==> src/rtl/line_sensor_conditioner_pkg.sv <==
// rtl/line_sensor_conditioner_pkg.sv - steering encodings and FSM states for the line follower
package line_sensor_conditioner_pkg;

    // Output encodings shared with the PID controller and servo handler
    localparam logic [1:0] FOLLOW_REST  = 2'b00;
    localparam logic [1:0] FOLLOW_LEFT  = 2'b01;
    localparam logic [1:0] FOLLOW_RIGHT = 2'b11;

    typedef enum logic [1:0] {
        ST_REST,
        ST_TURN_L,
        ST_TURN_R,
        ST_CROSS
    } steer_state_t;

    // Debounced pair is {right, left}
    function automatic steer_state_t decode_pair(input logic [1:0] pair);
        steer_state_t st;
        case (pair)
            2'b00:   st = ST_REST;
            2'b01:   st = ST_TURN_L;
            2'b10:   st = ST_TURN_R;
            default: st = ST_CROSS;
        endcase
        return st;
    endfunction

endpackage

==> src/rtl/sensor_debounce.sv <==
// rtl/sensor_debounce.sv - single-bit 2-flop synchroniser plus level debounce
module sensor_debounce #(
    parameter int DEBOUNCE_CYCLES = 100_000
) (
    input  logic clk,
    input  logic rst,
    input  logic sensor,
    output logic level
);

    localparam int CW = $clog2(DEBOUNCE_CYCLES);
    localparam logic [CW-1:0] CNT_LAST = CW'(DEBOUNCE_CYCLES - 1);

    logic          sync1;
    logic          sync2;
    logic [CW-1:0] cnt;

    always_ff @(posedge clk) begin
        if (rst) begin
            sync1 <= 1'b0;
            sync2 <= 1'b0;
            level <= 1'b0;
            cnt   <= '0;
        end else begin
            sync1 <= sensor;
            sync2 <= sync1;
            if (sync2 == level) begin
                cnt <= '0;
            end else if (cnt == CNT_LAST) begin
                // Level has differed for DEBOUNCE_CYCLES samples in a row
                level <= sync2;
                cnt   <= '0;
            end else begin
                cnt <= cnt + CW'(1);
            end
        end
    end

endmodule

==> src/rtl/line_sensor_conditioner.sv <==
// rtl/line_sensor_conditioner.sv - debounced IR line sensors and registered steering decision
module line_sensor_conditioner
    import line_sensor_conditioner_pkg::*;
#(
    parameter int DEBOUNCE_CYCLES = 100_000,
    parameter int LOST_TIMEOUT    = 50_000_000
) (
    input  logic       clk,
    input  logic       rst,
    input  logic [1:0] sensor,
    output logic [1:0] sensors_signal,
    output logic [1:0] follower_state,
    output logic       state_change,
    output logic       line_lost
);

    localparam int TW = $clog2(LOST_TIMEOUT);
    localparam logic [TW-1:0] LOST_LAST = TW'(LOST_TIMEOUT - 1);

    steer_state_t  state;
    steer_state_t  next_state;
    logic [TW-1:0] lost_cnt;
    logic [TW-1:0] lost_cnt_next;
    logic          line_lost_next;
    logic [1:0]    follower_next;
    logic [1:0]    last_out;
    logic [1:0]    last_out_next;

    for (genvar i = 0; i < 2; i++) begin : g_bit
        sensor_debounce #(
            .DEBOUNCE_CYCLES(DEBOUNCE_CYCLES)
        ) u_debounce (
            .clk   (clk),
            .rst   (rst),
            .sensor(sensor[i]),
            .level (sensors_signal[i])
        );
    end

    always_ff @(posedge clk) begin
        if (rst) begin
            state          <= ST_REST;
            lost_cnt       <= '0;
            line_lost      <= 1'b0;
            follower_state <= FOLLOW_REST;
            last_out       <= FOLLOW_REST;
            state_change   <= 1'b0;
        end else begin
            state          <= next_state;
            lost_cnt       <= lost_cnt_next;
            line_lost      <= line_lost_next;
            follower_state <= follower_next;
            last_out       <= last_out_next;
            state_change   <= (follower_next != follower_state);
        end
    end

    always_comb begin
        next_state     = decode_pair(sensors_signal);
        lost_cnt_next  = '0;
        line_lost_next = 1'b0;
        follower_next  = FOLLOW_REST;
        last_out_next  = last_out;

        // Timer runs only while CROSS persists; saturates once expired
        if (state == ST_CROSS && next_state == ST_CROSS) begin
            if (lost_cnt == LOST_LAST) begin
                lost_cnt_next  = lost_cnt;
                line_lost_next = 1'b1;
            end else begin
                lost_cnt_next = lost_cnt + TW'(1);
            end
        end

        case (next_state)
            ST_REST:   follower_next = FOLLOW_REST;
            ST_TURN_L: follower_next = FOLLOW_LEFT;
            ST_TURN_R: follower_next = FOLLOW_RIGHT;
            default:   follower_next = line_lost_next ? FOLLOW_REST : last_out;
        endcase

        if (next_state != ST_CROSS) begin
            last_out_next = follower_next;
        end
    end

endmodule

==> config.mk <==
export PLATFORM = asap7
export DESIGN_NAME = line_sensor_conditioner
export DESIGN_NICKNAME = d
export VERILOG_FILES = /design/src/rtl/line_sensor_conditioner_pkg.sv /design/src/rtl/sensor_debounce.sv /design/src/rtl/line_sensor_conditioner.sv
export SDC_FILE = /design/constraint.sdc
export NUM_CORES = 1
export LEC_CHECK = 0
export ABC_AREA = 1
export BUFFER_PORTS_ARGS = -buffer_cell BUFx2_ASAP7_75t_R
export CAP_MARGIN = 20
export CORE_ASPECT_RATIO = 2
export CORE_MARGIN = 1.2
export CORE_UTILIZATION = 58
export CORNER = BC
export CTS_BUF_LIST = BUFx8_ASAP7_75t_R
export DETAILED_ROUTE_END_ITERATION = 6
export MAX_ROUTING_LAYER = M5
export PLACE_DENSITY = 0.8
export SETUP_SLACK_MARGIN = 5.0
export SLEW_MARGIN = 5
export SYNTH_ARGS = -nofsm -noshare
export SYNTH_HDL_FRONTEND = slang
export SYNTH_SLANG_ARGS = --single-unit
==> constraint.sdc <==
# times in ps, capacitances in fF
create_clock -name clk -period 190 [get_ports clk]
set_input_delay 9.5 -clock clk [delete_from_list [all_inputs] [get_ports clk]]
set_output_delay 9.5 -clock clk [all_outputs]
set_load 0.5 [all_outputs]
Word level (Yosys, flattened, before mapping)
Index checks and enable logic that the tools add are counted.

Reduce and logical (&&, ||, !) cells: 8. Eq/ne operators: 13. $add $sub $neg: 3. Mux-type cells: 5. Bitwise gates (word level): 3.

Operators by type and width (count): adder 17 x 1 -> 17 bit (second input constant) (2); == test 17 bit (second input constant) (2); adder 26 x 1 -> 26 bit (second input constant) (1); == test 26 bit (second input constant) (1); one-hot mux 2 bit (3 select lines) (2); == test 2 bit (second input constant) (4); OR reduction 3 bit (2); == test 2 x 1 -> 1 bit (second input constant) (2); logical NOT 2 bit (2); AND reduction 2 bit (2); inverter 1 bit (3); == test 1 bit (2); two-way mux 1 bit (2); two-way mux 2 bit (1); inequality test 2 bit (1); inequality test 2 bit (second input constant) (1); OR reduction 2 bit (1); logical AND 1 bit (1).

Output and inout port bits: 6. Register bits after elaboration: 74. Input port bits: 4.

Longest topological paths before layout
Gate-level depths: netlist of the first run.

Depth after elaboration: 8. Depth in mapped cells: 9. Mapped depth without buffers: 9.

Hierarchy
A second synthesis of the first run with hierarchy kept.

Cells, all modules: 456. Area total of the unflattened synthesis: 59.501 µm².

By module, submodules not included: sensor_debounce (sequential area each 5.832 µm², area an instance 16.825 µm², cells each 128, times used 2); line_sensor_conditioner (sequential area each 9.914 µm², area an instance 25.850 µm², cells each 200, times used 1).

Worst setup path after synthesis of the first run
OpenSTA, ideal clock, no wires.

Path kind: register to register. Start point: register g_bit[1].u_debounce.cnt[0]. End point: register g_bit[1].u_debounce.cnt[16]. Clock period less this slack: 195.3 ps. Data required time: 174.6 ps. Cell stages (with the launch flop): 10. Buffers on the path: 0. Data arrival time: 180.0 ps. Setup slack: -5.3 ps. Library setup time: 15.4 ps. Cell sequence: DFFHQNx1 -> NOR2x2 -> NAND2x2 -> NOR2x2 -> NAND2x2 -> NOR3x2 -> NAND2x2 -> NOR2x2 -> AND2x2 -> NOR2x2.

Word-level cells in the longest chain between the ends: 2. Elaborated cells between the ends (all ways): 3. Classes of those cells: 1 x add/sub; 1 x eq/ne; 1 x reduce/logical.

Ends and longest elaborated chain: from (decl) (RTL line sensor_debounce.sv:16) `logic [CW-1:0] cnt;`; from (signal assigned) (RTL line sensor_debounce.sv:34) `cnt <= cnt + CW'(1);`; branches (longest 2 deep; another with adder 17 x 1 -> 17 bit).

Several ways; the timed one is not identified. A chain may end at the register's enable or synchronous reset.

Worst setup path in the final report of the first run
Start point: register lost_cnt[9]. End point: register lost_cnt[17].

Word-level cells in the longest chain between the ends: 1. Elaborated cells between the ends (all ways): 2. Classes of those cells: 1 x add/sub; 1 x eq/ne.

Ends and longest elaborated chain: from (decl) (RTL line line_sensor_conditioner.sv:22) `logic [TW-1:0] lost_cnt;`; from (signal assigned) (RTL line line_sensor_conditioner.sv:50) `lost_cnt <= lost_cnt_next;`; adder 26 x 1 -> 26 bit or == test 26 bit (tied branches) (RTL line line_sensor_conditioner.sv:71, line_sensor_conditioner.sv:67).

Parallel ways exist; a longest one is shown, timed or not.

==> run metrics, run 1 <==
GPL Wtd Cong 0.581; vertical die dimension 16.0 um; total clock buffers created by CTS 9; Max FO, Critical Path 7; setup violators final 0; NetSw 0.000226 W; DP HPWL 592 um; number of ports placed on the die boundary 10; final hold violation count 0; routed via count divided by cell count 5.59; relative contribution of combinational cells to total power 0.016; commonest non-fill, non-tap cell in the layout DFFHQNx1_ASAP7_75t_R; number of iterations in the first detailed-routing pass 4; required arrival time at the worst endpoint 224 ps; period utilization 0.953; Antenna Nets Post-Route 0; Register Area 21.6 um2; commonest cells after routing, fill and taps aside 74 x DFFHQNx1_ASAP7_75t_R, 64 x INVx1_ASAP7_75t_R, 53 x NAND2x1_ASAP7_75t_R, 41 x NOR2x1_ASAP7_75t_R; maximum buffer depth of the clock tree 2; Clock Latency Late Sink 41 ps; number of instances in the synthesized netlist 416; flip-flop and latch count after synthesis 74; critical path buffer and inverter count 0; Least-Margin Pin Slew 44.1 ps; total number of vias 3215; post-synth design cell area 53.2 um2; number of buffer cells added on primary ports 9; final net count 476; DRC violations left 0; final critical-path setup slack 8.85 ps; cell area power density 17300 nW/um2; total grt overflow 0; crit end category flip-flop; diode insertion count for antenna repair 0; portion of the post-synthesis area used by sequential elements 0.405; x dimension of the die 9.18 um; sinks on the clock net 74; footprint of the multi-input gates 28.2 um2; post-placement cell count 550; Leak 39.3 nW; maximum number of pins on one net before global-route repair 16; initial core utilization 0.601; DIE AREA 146 um2; worst clock skew 3.13 ps; Total Wirelength 735 um; number of violations reported at the end of detailed-routing iteration 0 42; worst-case vdd ir drop 5180 uV; first-pass GRT wire length 1310 um; Synth cell types 31; CTS clock-pin slew for the worst setup and hold paths 12 ps; Clk Tree Root Cell BUFx8_ASAP7_75t_R; outcome finished, final reports clean; crit path DAT 215 ps; worst setup timing slack at the placement stage 2.54 ps; setup repair after global routing missed its margin yes; maximum capacitance violations 0; sequential fraction of design power 0.551; Hold/Removal Path Class primary input to flip-flop; series of cell instances along the critical path NOR2x2 -> AND2x2 -> NAND3x1 -> NOR3x2 -> NAND2x1 -> AND2x2 -> OA21x2; number of placement rows 49; clock network power share 0.433; combined global-route utilization of all metal layers 0.0891; highest clock rate 5.52 GHz; htree depth 3; clock tree from TritonCTS built; routed wire length per instance 1.28 um; fraction of final layout cells with drive strength greater than 1 0.314; maximum single-stage delay on the critical path 51 ps; classification of the worst setup path flip-flop to flip-flop; mean area per synthesized cell 0.128 um2; Worst Setup Start Kind flip-flop; number of non-filler instances in the completed layout 575; final number of max-transition violations 0; max_slew headroom 0.862; total power 0.00107 W; cell with the most instances on the worst path AND2x2_ASAP7_75t_R; Synth Warn # 1; number of fill cells 486; number of global-route vias before repair 3275; area growth from synthesis to layout 16.8%; minimum period implied by the final worst setup slack 181 ps; syn nets 420; setup TNS 0 ps; cell-internal power 0.000847 W; dominant delay contributor by cell family on the critical path simple AND/OR/NAND/NOR gates; Core Footprint 88.6 um2; master of the slowest instance on the critical path DFFHQNx1_ASAP7_75t_R; net switching fraction of the power 0.211
[cell type report]
class                   count  share of cell area
inverters                  67              0.0478
clock buffers              10              0.0281
flip-flops and latches     74               0.347
well taps                  98              0.0459
clock inverters             6             0.00609
repair buffers             53              0.0722
multi-input cells         267               0.453
[per-layer routing]
metal,global-route usage,up-vias,share of wire,wire [um]
M1,-,1408,-,-
M2,0.120,1742,0.36,265
M3,0.162,50,0.58,427
M4,0.0180,15,0.033,24
M5,0.0285,0,0.023,17
M6,-,0,0,0
M7,-,-,0,0
[power by group through the flow]
stage	Sequential (W)	Clock, W	Combinational, W
6_report	0.000591	0.000465	0.0000175
5_1_grt	0.000591	0.000488	0.0000184
4_1_cts	0.000591	0.000469	0.0000176
3_5_place_dp	0.000609	0	0.0000154
3_3_place_gp	0.000609	0	0.0000152
2_1_floorplan	0.000610	0	0.0000121
[sequential cells by signal, summed over array words and instances, names as in the netlist, 2 cells and up]
| signal | count |
|---|---|
| g_bit.u_debounce.cnt | 34 |
| lost_cnt | 26 |
| follower_state | 2 |
| g_bit.u_debounce.level | 2 |
| g_bit.u_debounce.sync1 | 2 |
| g_bit.u_debounce.sync2 | 2 |
| last_out | 2 |
| state | 2 |
[final timing paths]
check	start	end	slack [ps]	cells after the start
worst min-delay path	sensor[1]	g_bit[1].u_debounce.sync1$_SDFF_PP0_	4	4
worst max register to register	lost_cnt[9]$_SDFFE_PP0N_	lost_cnt[17]$_SDFFE_PP0N_	9	7
worst max-delay path	lost_cnt[9]$_SDFFE_PP0N_	lost_cnt[17]$_SDFFE_PP0N_	9	7
worst min register to register	g_bit[0].u_debounce.sync1$_SDFF_PP0_	g_bit[0].u_debounce.sync2$_SDFF_PP0_	33	1
[cell families after synthesis]
group | synth area share
AND/OR/NAND/NOR | 0.381
XOR/XNOR | 0.0331
buffers and inverters | 0.0701
AO/OA/AOI/OAI | 0.111
flip-flops | 0.405
[synth_stat cells (all sizes together)]
master / count / share of area
OR2: 3 / 0.0055
DFFHQN: 74 / 0.41
OR3: 1 / 0.0016
OAI21: 12 / 0.026
INV: 67 / 0.056
OR4: 2 / 0.0041
OA21: 12 / 0.023
NAND3: 6 / 0.021
OA211: 1 / 0.0022
NOR3: 5 / 0.020
OR5: 1 / 0.0022
AND2: 24 / 0.041
XOR2: 8 / 0.024
XNOR2: 3 / 0.0090
NAND2: 61 / 0.11
AND4: 6 / 0.012
AOI21: 21 / 0.046
NOR2: 55 / 0.10
BUF: 8 / 0.015
AO21: 8 / 0.013
AND3: 38 / 0.062
[worst reg2reg max path: stages, from the launching register on]
cell and delay (ps):
DFFHQNx1_ASAP7_75t_R 51, NOR2x2_ASAP7_75t_R 12, AND2x2_ASAP7_75t_R 20, NAND3x1_ASAP7_75t_R 19, NOR3x2_ASAP7_75t_R 24, NAND2x1_ASAP7_75t_R 18
AND2x2_ASAP7_75t_R 16, OA21x2_ASAP7_75t_R 15
[per-stage QoR]
stage                util  hold WS, ps  area, um2
floorplan               -         11.7       53.3
global placement    0.668         23.5       59.2
detailed placement  0.668         23.6       59.2
CTS                 0.696         3.62       61.7
global route        0.702         2.02       62.2
finish              0.702         4.01       62.2
[timing repair]
| item | in CTS | in global routing |
|---|---|---|
| endpoints found under the hold margin | 10 | 0 |
| gates resized for setup | 0 | 3 |
| endpoints found under the setup margin | 0 | 8 |
| hold buffers | 5 | 0 |
| setup buffers | 0 | 4 |
Note: power is estimated with default switching activity, not from simulation.
==> inputs of run 2 (changes only) <==
Settings changed: CORE_UTILIZATION 58 to 56, CTS_BUF_LIST BUFx8_ASAP7_75t_R to not set, PLACE_DENSITY 0.8 to 0.88.
==> run metrics, run 2 (synthesized netlist as in run 1, its figures left out) <==
outcome finished, final reports clean (unchanged); largest registers g_bit.u_debounce.cnt: 34 flops, lost_cnt: 26 flops (unchanged); cell-internal power 0.000847 W (about the same); x dimension of the die 9.30 um (was 9.18 um); final hold violation count 0 (unchanged); final number of max-transition violations 0 (unchanged); combined global-route utilization of all metal layers 0.0866 (was 0.0891); Clock Latency Late Sink 47 ps (was 41 ps); period utilization 0.958 (was 0.953); DIE AREA 150 um2 (was 146 um2); Antenna Nets Post-Route 0 (unchanged); classification of the worst setup path flip-flop to flip-flop (unchanged); required arrival time at the worst endpoint 228 ps (was 224 ps); clock tree from TritonCTS built (unchanged); NetSw 0.000208 W (was 0.000226 W); post-layout instance area 62.9 um2 (was 62.2 um2); Leak 40.2 nW (was 39.3 nW); number of fill cells 453 (was 486); post-placement cell area 58.9 um2 (was 59.2 um2); total grt overflow 0 (unchanged); reg2reg setup slack 8 ps (was 9 ps); routed via count divided by cell count 5.53 (was 5.59); R2R Path Start g_bit[1].u_debounce.cnt[0]$_SDFF_PP0_ (was lost_cnt[9]$_SDFFE_PP0N_); number of ports placed on the die boundary 10 (unchanged); fraction of final layout cells with drive strength greater than 1 0.329 (was 0.314); worst clock skew 3.19 ps (was 3.13 ps); Max FO, Critical Path 5 (was 7); total clock buffers created by CTS 9 (unchanged); number of buffer cells added on primary ports 9 (unchanged); setup violators final 0 (unchanged); net switching fraction of the power 0.197 (was 0.211); clock network power share 0.425 (was 0.433); GPL Wtd Cong 0.593 (was 0.581); commonest cells after routing, fill and taps aside 73 x DFFHQNx1_ASAP7_75t_R, 64 x INVx1_ASAP7_75t_R, 54 x NAND2x1_ASAP7_75t_R, 43 x BUFx3_ASAP7_75t_R, 40 x NOR2x1_ASAP7_75t_R (was 74 x DFFHQNx1_ASAP7_75t_R, 64 x INVx1_ASAP7_75t_R, 53 x NAND2x1_ASAP7_75t_R, 41 x NOR2x1_ASAP7_75t_R); master of the slowest instance on the critical path DFFHQNx1_ASAP7_75t_R (unchanged); total number of vias 3227 (was 3215); sinks on the clock net 74 (unchanged); hold slack 5.54 ps (was 4.01 ps); sequential fraction of design power 0.557 (was 0.551); DP HPWL 582 um (was 592 um); setup repair after global routing missed its margin yes (unchanged); area growth from synthesis to layout 18.2% (was 16.8%); flip-flop count of the largest register after layout 34 (unchanged); DRC violations left 0 (unchanged); diode insertion count for antenna repair 0 (unchanged); minimum period implied by the final worst setup slack 182 ps (was 181 ps); Least-Margin Pin Slew 43.5 ps (was 44.1 ps); highest clock rate 5.49 GHz (was 5.52 GHz); routed wire length per instance 1.31 um (was 1.28 um); crit path DAT 220 ps (was 215 ps); maximum single-stage delay on the critical path 46 ps (was 51 ps); first-pass GRT wire length 1320 um (was 1310 um); cell area power density 16800 nW/um2 (was 17300 nW/um2); relative contribution of combinational cells to total power 0.018 (was 0.016); number of placement rows 50 (was 49); maximum capacitance violations 0 (unchanged); Hold/Removal Path Class primary input to flip-flop (unchanged); commonest non-fill, non-tap cell in the layout DFFHQNx1_ASAP7_75t_R (unchanged); number of iterations in the first detailed-routing pass 4 (unchanged); maximum buffer depth of the clock tree 2 (unchanged); number of global-route vias before repair 3327 (was 3275); Clk Tree Root Cell BUFx4_ASAP7_75t_R (was BUFx8_ASAP7_75t_R); crit end category flip-flop (unchanged); htree depth 3 (unchanged); maximum number of pins on one net before global-route repair 16 (unchanged); largest register by flop count g_bit.u_debounce.cnt (unchanged); vertical die dimension 16.2 um (was 16.0 um); initial core utilization 0.580 (was 0.601); hold path start rst (was sensor[1]); Worst Setup Start Kind flip-flop (unchanged); CTS clock-pin slew for the worst setup and hold paths 17 ps (was 12 ps); worst-case vdd ir drop 4590 uV (was 5180 uV); series of cell instances along the critical path NOR2x2 -> NAND2x2 -> NOR2x2 -> NAND2x2 -> NOR3x2 -> NAND2x2 -> NOR2x2 -> AND2x4 -> NOR2x2 (was NOR2x2 -> AND2x2 -> NAND3x1 -> NOR3x2 -> NAND2x1 -> AND2x2 -> OA21x2); worst setup path start g_bit[1].u_debounce.cnt[0]$_SDFF_PP0_ (was lost_cnt[9]$_SDFFE_PP0N_); number of violations reported at the end of detailed-routing iteration 0 37 (was 42); cell with the most instances on the worst path NOR2x2_ASAP7_75t_R (was AND2x2_ASAP7_75t_R); max_slew headroom 0.864 (was 0.862); Core Footprint 91.9 um2 (was 88.6 um2); Total Wirelength 765 um (was 735 um); final net count 484 (was 476)
run 2: cell types whose count changed in the layout (fill, tap and decap cells not counted), moves of 2 or more:
| cell | change |
|---|---|
| INVx2_ASAP7_75t_R | -4 |
| BUFx4f_ASAP7_75t_R | +2 |
| INVx3_ASAP7_75t_R | -2 |
| BUFx2_ASAP7_75t_R | +4 |
| BUFx4_ASAP7_75t_R | +9 |
| BUFx12_ASAP7_75t_R | +3 |
| BUFx3_ASAP7_75t_R | +5 |
| BUFx8_ASAP7_75t_R | -10 |
run 2: timing repair:
item / 4_1_cts / 5_1_grt
endpoints found under the hold margin: 13 / 0
resized for setup: 0 / 8
endpoints found under the setup margin: 0 / 22
hold buffers: 8 / 0
setup buffers: 0 / 12
run 2: through the flow:
stage,power [W],utilization,worst slack [ps],setup TNS (ps),instances
floorplan,0.000622,-,-5.26,-12.9,416
finish,0.00105,0.685,7.93,0,584
CTS,0.00106,0.669,5.10,0,572
detailed placement,0.000624,0.641,1.13,0,549
global placement,0.000624,0.641,3.62,0,549
global route,0.00108,0.685,1.86,0,584
run 2: final cells by class:
type                    instances  area [um2]  area share
clock buffers                  15        1.92      0.0306
well taps                     100        2.92      0.0463
inverters                      67        2.97      0.0473
repair buffers                 61        5.15      0.0818
multi-input cells             267        28.4       0.451
flip-flops and latches         74        21.6       0.343
run 2: routing by layer:
metal  wire length [um]  vias to the layer above  GRT usage
M1                    -                     1423          -
M2                  267                     1712      0.118
M3                  452                       79      0.158
M4                   31                       13     0.0212
M5                   14                        0     0.0211
M6                    0                        0          -
M7                    0                        -          -
run 2: path summary, 6_finish.rpt:
kind | to | cells past startpoint
setup / recovery | g_bit[1].u_debounce.cnt[16]$_SDFF_PP0_ | 9
hold / removal | g_bit[0].u_debounce.level$_SDFFE_PP0P_ | 5
setup reg to reg | g_bit[1].u_debounce.cnt[16]$_SDFF_PP0_ | 9
hold reg to reg | g_bit[0].u_debounce.sync2$_SDFF_PP0_ | 1
run 2: power by group through the flow:
stage / clock, W / sequential, W / combinational [W]
4_1_cts: 0.000452 / 0.000588 / 0.0000183
3_3_place_gp: 0 / 0.000609 / 0.0000145
3_5_place_dp: 0 / 0.000610 / 0.0000148
2_1_floorplan: 0 / 0.000610 / 0.0000121
5_1_grt: 0.000471 / 0.000587 / 0.0000195
6_report: 0.000448 / 0.000588 / 0.0000185
run 2: worst max-delay path: cells and delay by family, from the launching register on:
kind,cells,cell delay (ps)
DFF,1,46
and+or+nand+nor,9,125
==> inputs of run 3 (changes only) <==
Settings changed: SYNTH_HIERARCHICAL set to 1, SYNTH_MINIMUM_KEEP_SIZE set to 0.
==> run metrics, run 3 <==
outcome finished, final reports clean (unchanged); number of buffer cells added on primary ports 9 (unchanged); Synth Warn # 34 (was 1); commonest non-fill, non-tap cell in the layout DFFHQNx1_ASAP7_75t_R (unchanged); post-placement cell count 593 (was 549); htree depth 3 (unchanged); final hold violation count 0 (unchanged); Clk Tree Root Cell BUFx4_ASAP7_75t_R (unchanged); number of instances in the synthesized netlist 456 (was 416); most instantiated flip-flop cell in the synthesis netlist DFFHQNx1_ASAP7_75t_R (unchanged); maximum number of pins on one net before global-route repair 17 (was 16); DRC violations left 0 (unchanged); Worst path depth 8 (was 9); number of cells on the worst reg-to-reg path 8 (was 9); largest register by flop count g_bit.u_debounce/cnt (was g_bit.u_debounce.cnt); setup repair after global routing missed its margin yes (unchanged); reg2reg setup slack 9 ps (was 8 ps); number of violations reported at the end of detailed-routing iteration 0 40 (was 37); hold path start sensor[1] (was rst); classification of the worst setup path flip-flop to flip-flop (unchanged); post-synth design cell area 59.5 um2 (was 53.2 um2); minimum period implied by the final worst setup slack 181 ps (was 182 ps); number of global-route vias before repair 3764 (was 3327); period utilization 0.953 (was 0.958); leading cell types by total area after synthesis DFFHQNx1_ASAP7_75t_R 36%, NOR2x1_ASAP7_75t_R 11%, NAND2x1_ASAP7_75t_R 6.9% (was DFFHQNx1_ASAP7_75t_R 41%, NAND2x1_ASAP7_75t_R 8.9%, NOR2x1_ASAP7_75t_R 6.9%); routed via count divided by cell count 5.86 (was 5.53); total grt overflow 0 (unchanged); combined global-route utilization of all metal layers 0.101 (was 0.0866); setup violators final 0 (unchanged); most numerous cell in the Yosys netlist DFFHQNx1_ASAP7_75t_R (unchanged); area growth from synthesis to layout 14.8% (was 18.2%); Hold/Removal Path Class primary input to flip-flop (unchanged); final number of max-transition violations 0 (unchanged); cell area power density 14700 nW/um2 (was 16800 nW/um2); Core Footprint 104 um2 (was 91.9 um2); number of iterations in the first detailed-routing pass 3 (was 4); post-layout utilization of the core 0.660 (was 0.685); maximum buffer depth of the clock tree 2 (unchanged); Yosys top cell area share 0.363 (was 0.405); worst-case vdd ir drop 3500 uV (was 4590 uV); number of ports placed on the die boundary 10 (unchanged); clock tree from TritonCTS built (unchanged); critical path buffer and inverter count 1 (was 0); commonest cells after routing, fill and taps aside 74 x DFFHQNx1_ASAP7_75t_R, 72 x NOR2x1_ASAP7_75t_R, 56 x INVx1_ASAP7_75t_R, 45 x NAND2x1_ASAP7_75t_R, 35 x BUFx3_ASAP7_75t_R (was 73 x DFFHQNx1_ASAP7_75t_R, 64 x INVx1_ASAP7_75t_R, 54 x NAND2x1_ASAP7_75t_R, 43 x BUFx3_ASAP7_75t_R, 40 x NOR2x1_ASAP7_75t_R); CTS clock-pin slew for the worst setup and hold paths 22 ps (was 17 ps); initial core utilization 0.575 (was 0.580); syn nets 460 (was 420); series of cell instances along the critical path NOR2x1 -> NAND3x2 -> NOR2x2 -> NAND2x2 -> BUFx3 -> OR2x4 -> NAND2x1 -> AND3x1 (was NOR2x2 -> NAND2x2 -> NOR2x2 -> NAND2x2 -> NOR3x2 -> NAND2x2 -> NOR2x2 -> AND2x4 -> NOR2x2); Synth cell types 31 (unchanged); Max FO, Critical Path 4 (was 5); Leak 41.3 nW (was 40.2 nW); share of async-settable or async-resettable flops after synthesis 0 (unchanged); worst clock skew 4.12 ps (was 3.19 ps); mean area per synthesized cell 0.130 um2 (was 0.128 um2); Total Wirelength 958 um (was 765 um); flip-flop count of the largest register after layout 34 (unchanged); worst setup timing slack at the placement stage 3.62 ps (was 1.13 ps); Hold Path Stages 5 (unchanged); first-pass GRT wire length 1610 um (was 1320 um); crit end category flip-flop (unchanged); required arrival time at the worst endpoint 230 ps (was 228 ps); dominant delay contributor by cell family on the critical path simple AND/OR/NAND/NOR gates (unchanged); number of non-filler instances in the completed layout 626 (was 584); highest clock rate 5.52 GHz (was 5.49 GHz); hold worst-path end g_bit[1].u_debounce/sync1$_SDFF_PP0_ (was g_bit[0].u_debounce.level$_SDFFE_PP0P_); portion of the post-synthesis area used by sequential elements 0.363 (was 0.405); final critical-path setup slack 8.89 ps (was 7.93 ps); Worst Setup Start Kind flip-flop (unchanged); Antenna Nets Post-Route 0 (unchanged); routed wire length per instance 1.53 um (was 1.31 um); Least-Margin Pin Slew 43.5 ps (about the same); number of fill cells 516 (was 453); sinks on the clock net 74 (unchanged); max_slew headroom 0.864 (about the same); total clock buffers created by CTS 9 (unchanged); Clock Latency Late Sink 49 ps (was 47 ps); diode insertion count for antenna repair 0 (unchanged); vertical die dimension 17.0 um (was 16.2 um); number of placement rows 53 (was 50); R2R Path Start lost_cnt[4]$_SDFFE_PP0N_ (was g_bit[1].u_debounce.cnt[0]$_SDFF_PP0_); crit path DAT 222 ps (was 220 ps); master of the slowest instance on the critical path DFFHQNx1_ASAP7_75t_R (unchanged); flip-flop and latch count after synthesis 74 (unchanged); biggest area consumer among synthesized cells DFFHQNx1_ASAP7_75t_R (unchanged); fraction of final layout cells with drive strength greater than 1 0.281 (was 0.329); endpoint of the lowest-slack register-to-register path lost_cnt[14]$_SDFFE_PP0N_ (was g_bit[1].u_debounce.cnt[16]$_SDFF_PP0_); largest registers g_bit.u_debounce/cnt: 34 flops, lost_cnt: 26 flops (was g_bit.u_debounce.cnt: 34 flops, lost_cnt: 26 flops); maximum single-stage delay on the critical path 45 ps (was 46 ps); total power 0.00100 W (was 0.00105 W); x dimension of the die 9.69 um (was 9.30 um); DIE AREA 164 um2 (was 150 um2); GPL Wtd Cong 0.633 (was 0.593); DP HPWL 760 um (was 582 um); total number of vias 3671 (was 3227); most frequent cells after synthesis 74 x DFFHQNx1_ASAP7_75t_R, 72 x NOR2x1_ASAP7_75t_R, 59 x INVx1_ASAP7_75t_R (was 74 x DFFHQNx1_ASAP7_75t_R, 65 x INVx1_ASAP7_75t_R, 54 x NAND2x1_ASAP7_75t_R); final net count 519 (was 484); maximum capacitance violations 0 (unchanged)
## run 3: changes by cell type after synthesis, moves of 9 or more
cell / change
AND3x1_ASAP7_75t_R: -16
OA21x2_ASAP7_75t_R: -9
NOR2x1_ASAP7_75t_R: +30
NOR3x1_ASAP7_75t_R: +12
NAND3x1_ASAP7_75t_R: +13
AND2x2_ASAP7_75t_R: -11
AOI21x1_ASAP7_75t_R: +9
## run 3: what timing repair did
item	4_1_cts	5_1_grt
hold buffers	9	0
hold endpoints to repair	11	0
endpoints found under the setup margin	2	12
pin swaps	0	2
gates resized for setup	1	0
setup buffers	0	8
## run 3: worst max-delay path by stage
stage          slack, ps                   endpoint                                    from
2_1_floorplan         -3  lost_cnt[24]$_SDFFE_PP0N_  g_bit[0].u_debounce/level$_SDFFE_PP0P_
3_3_place_gp           8  lost_cnt[15]$_SDFFE_PP0N_                lost_cnt[4]$_SDFFE_PP0N_
3_5_place_dp           4  lost_cnt[15]$_SDFFE_PP0N_                lost_cnt[4]$_SDFFE_PP0N_
4_1_cts                6  lost_cnt[14]$_SDFFE_PP0N_                lost_cnt[4]$_SDFFE_PP0N_
5_1_grt                3  lost_cnt[22]$_SDFFE_PP0N_                lost_cnt[3]$_SDFFE_PP0N_
6_report               9  lost_cnt[14]$_SDFFE_PP0N_                lost_cnt[4]$_SDFFE_PP0N_
## run 3: cell families (layout without fill, tap and decap cells)
| logic type | count (synthesis) | after routing | synth area share |
|---|---|---|---|
| AOI/OAI and AO/OA | 64 | 64 | 0.118 |
| xor gates and xnor gates | 19 | 19 | 0.0515 |
| DFF | 74 | 74 | 0.363 |
| and+or+nand+nor | 228 | 228 | 0.402 |
| buffers and inverters | 71 | 135 | 0.0654 |
## run 3: worst reg2reg max path: cells and delay by family (launching register included)
kind / cells / stage delay, ps
and+or+nand+nor: 7 / 110
buffers and inverters: 1 / 17
DFF: 1 / 45
## run 3: final cells by class
| cell class | instances | area, um2 | area share |
|---|---|---|---|
| clock buffer | 9 | 0.919 | 0.0134 |
| clock inverter | 7 | 0.948 | 0.0139 |
| inverter | 64 | 2.97 | 0.0435 |
| multi-input combinational | 311 | 34.2 | 0.500 |
| sequential | 74 | 21.6 | 0.316 |
| tap | 106 | 3.09 | 0.0452 |
| timing repair buffer | 55 | 4.67 | 0.0683 |
## run 3: power by group
group | internal [W] | switching [W]
combinational | 0.00000804 | 0.0000106
sequential | 0.000584 | 0.00000151
clock | 0.000145 | 0.000254
## run 3: layer usage
metal	vias up	track usage	routed length [um]
M7	-	-	0
M6	0	-	0
M5	0	0.0270	23
M4	18	0.0162	38
M3	99	0.195	599
M2	1991	0.126	296
M1	1563	-	-
## run 3: through the flow
stage                     hold WS (ps)  instance area [um2]  setup TNS [ps]
after floorplan                   4.71                 59.7           -5.60
after global placement            24.4                 65.1               0
after detailed placement          24.1                 65.1               0
after CTS                         5.70                 67.6               0
after global routing              5.56                 68.3               0
final                             7.43                 68.3               0
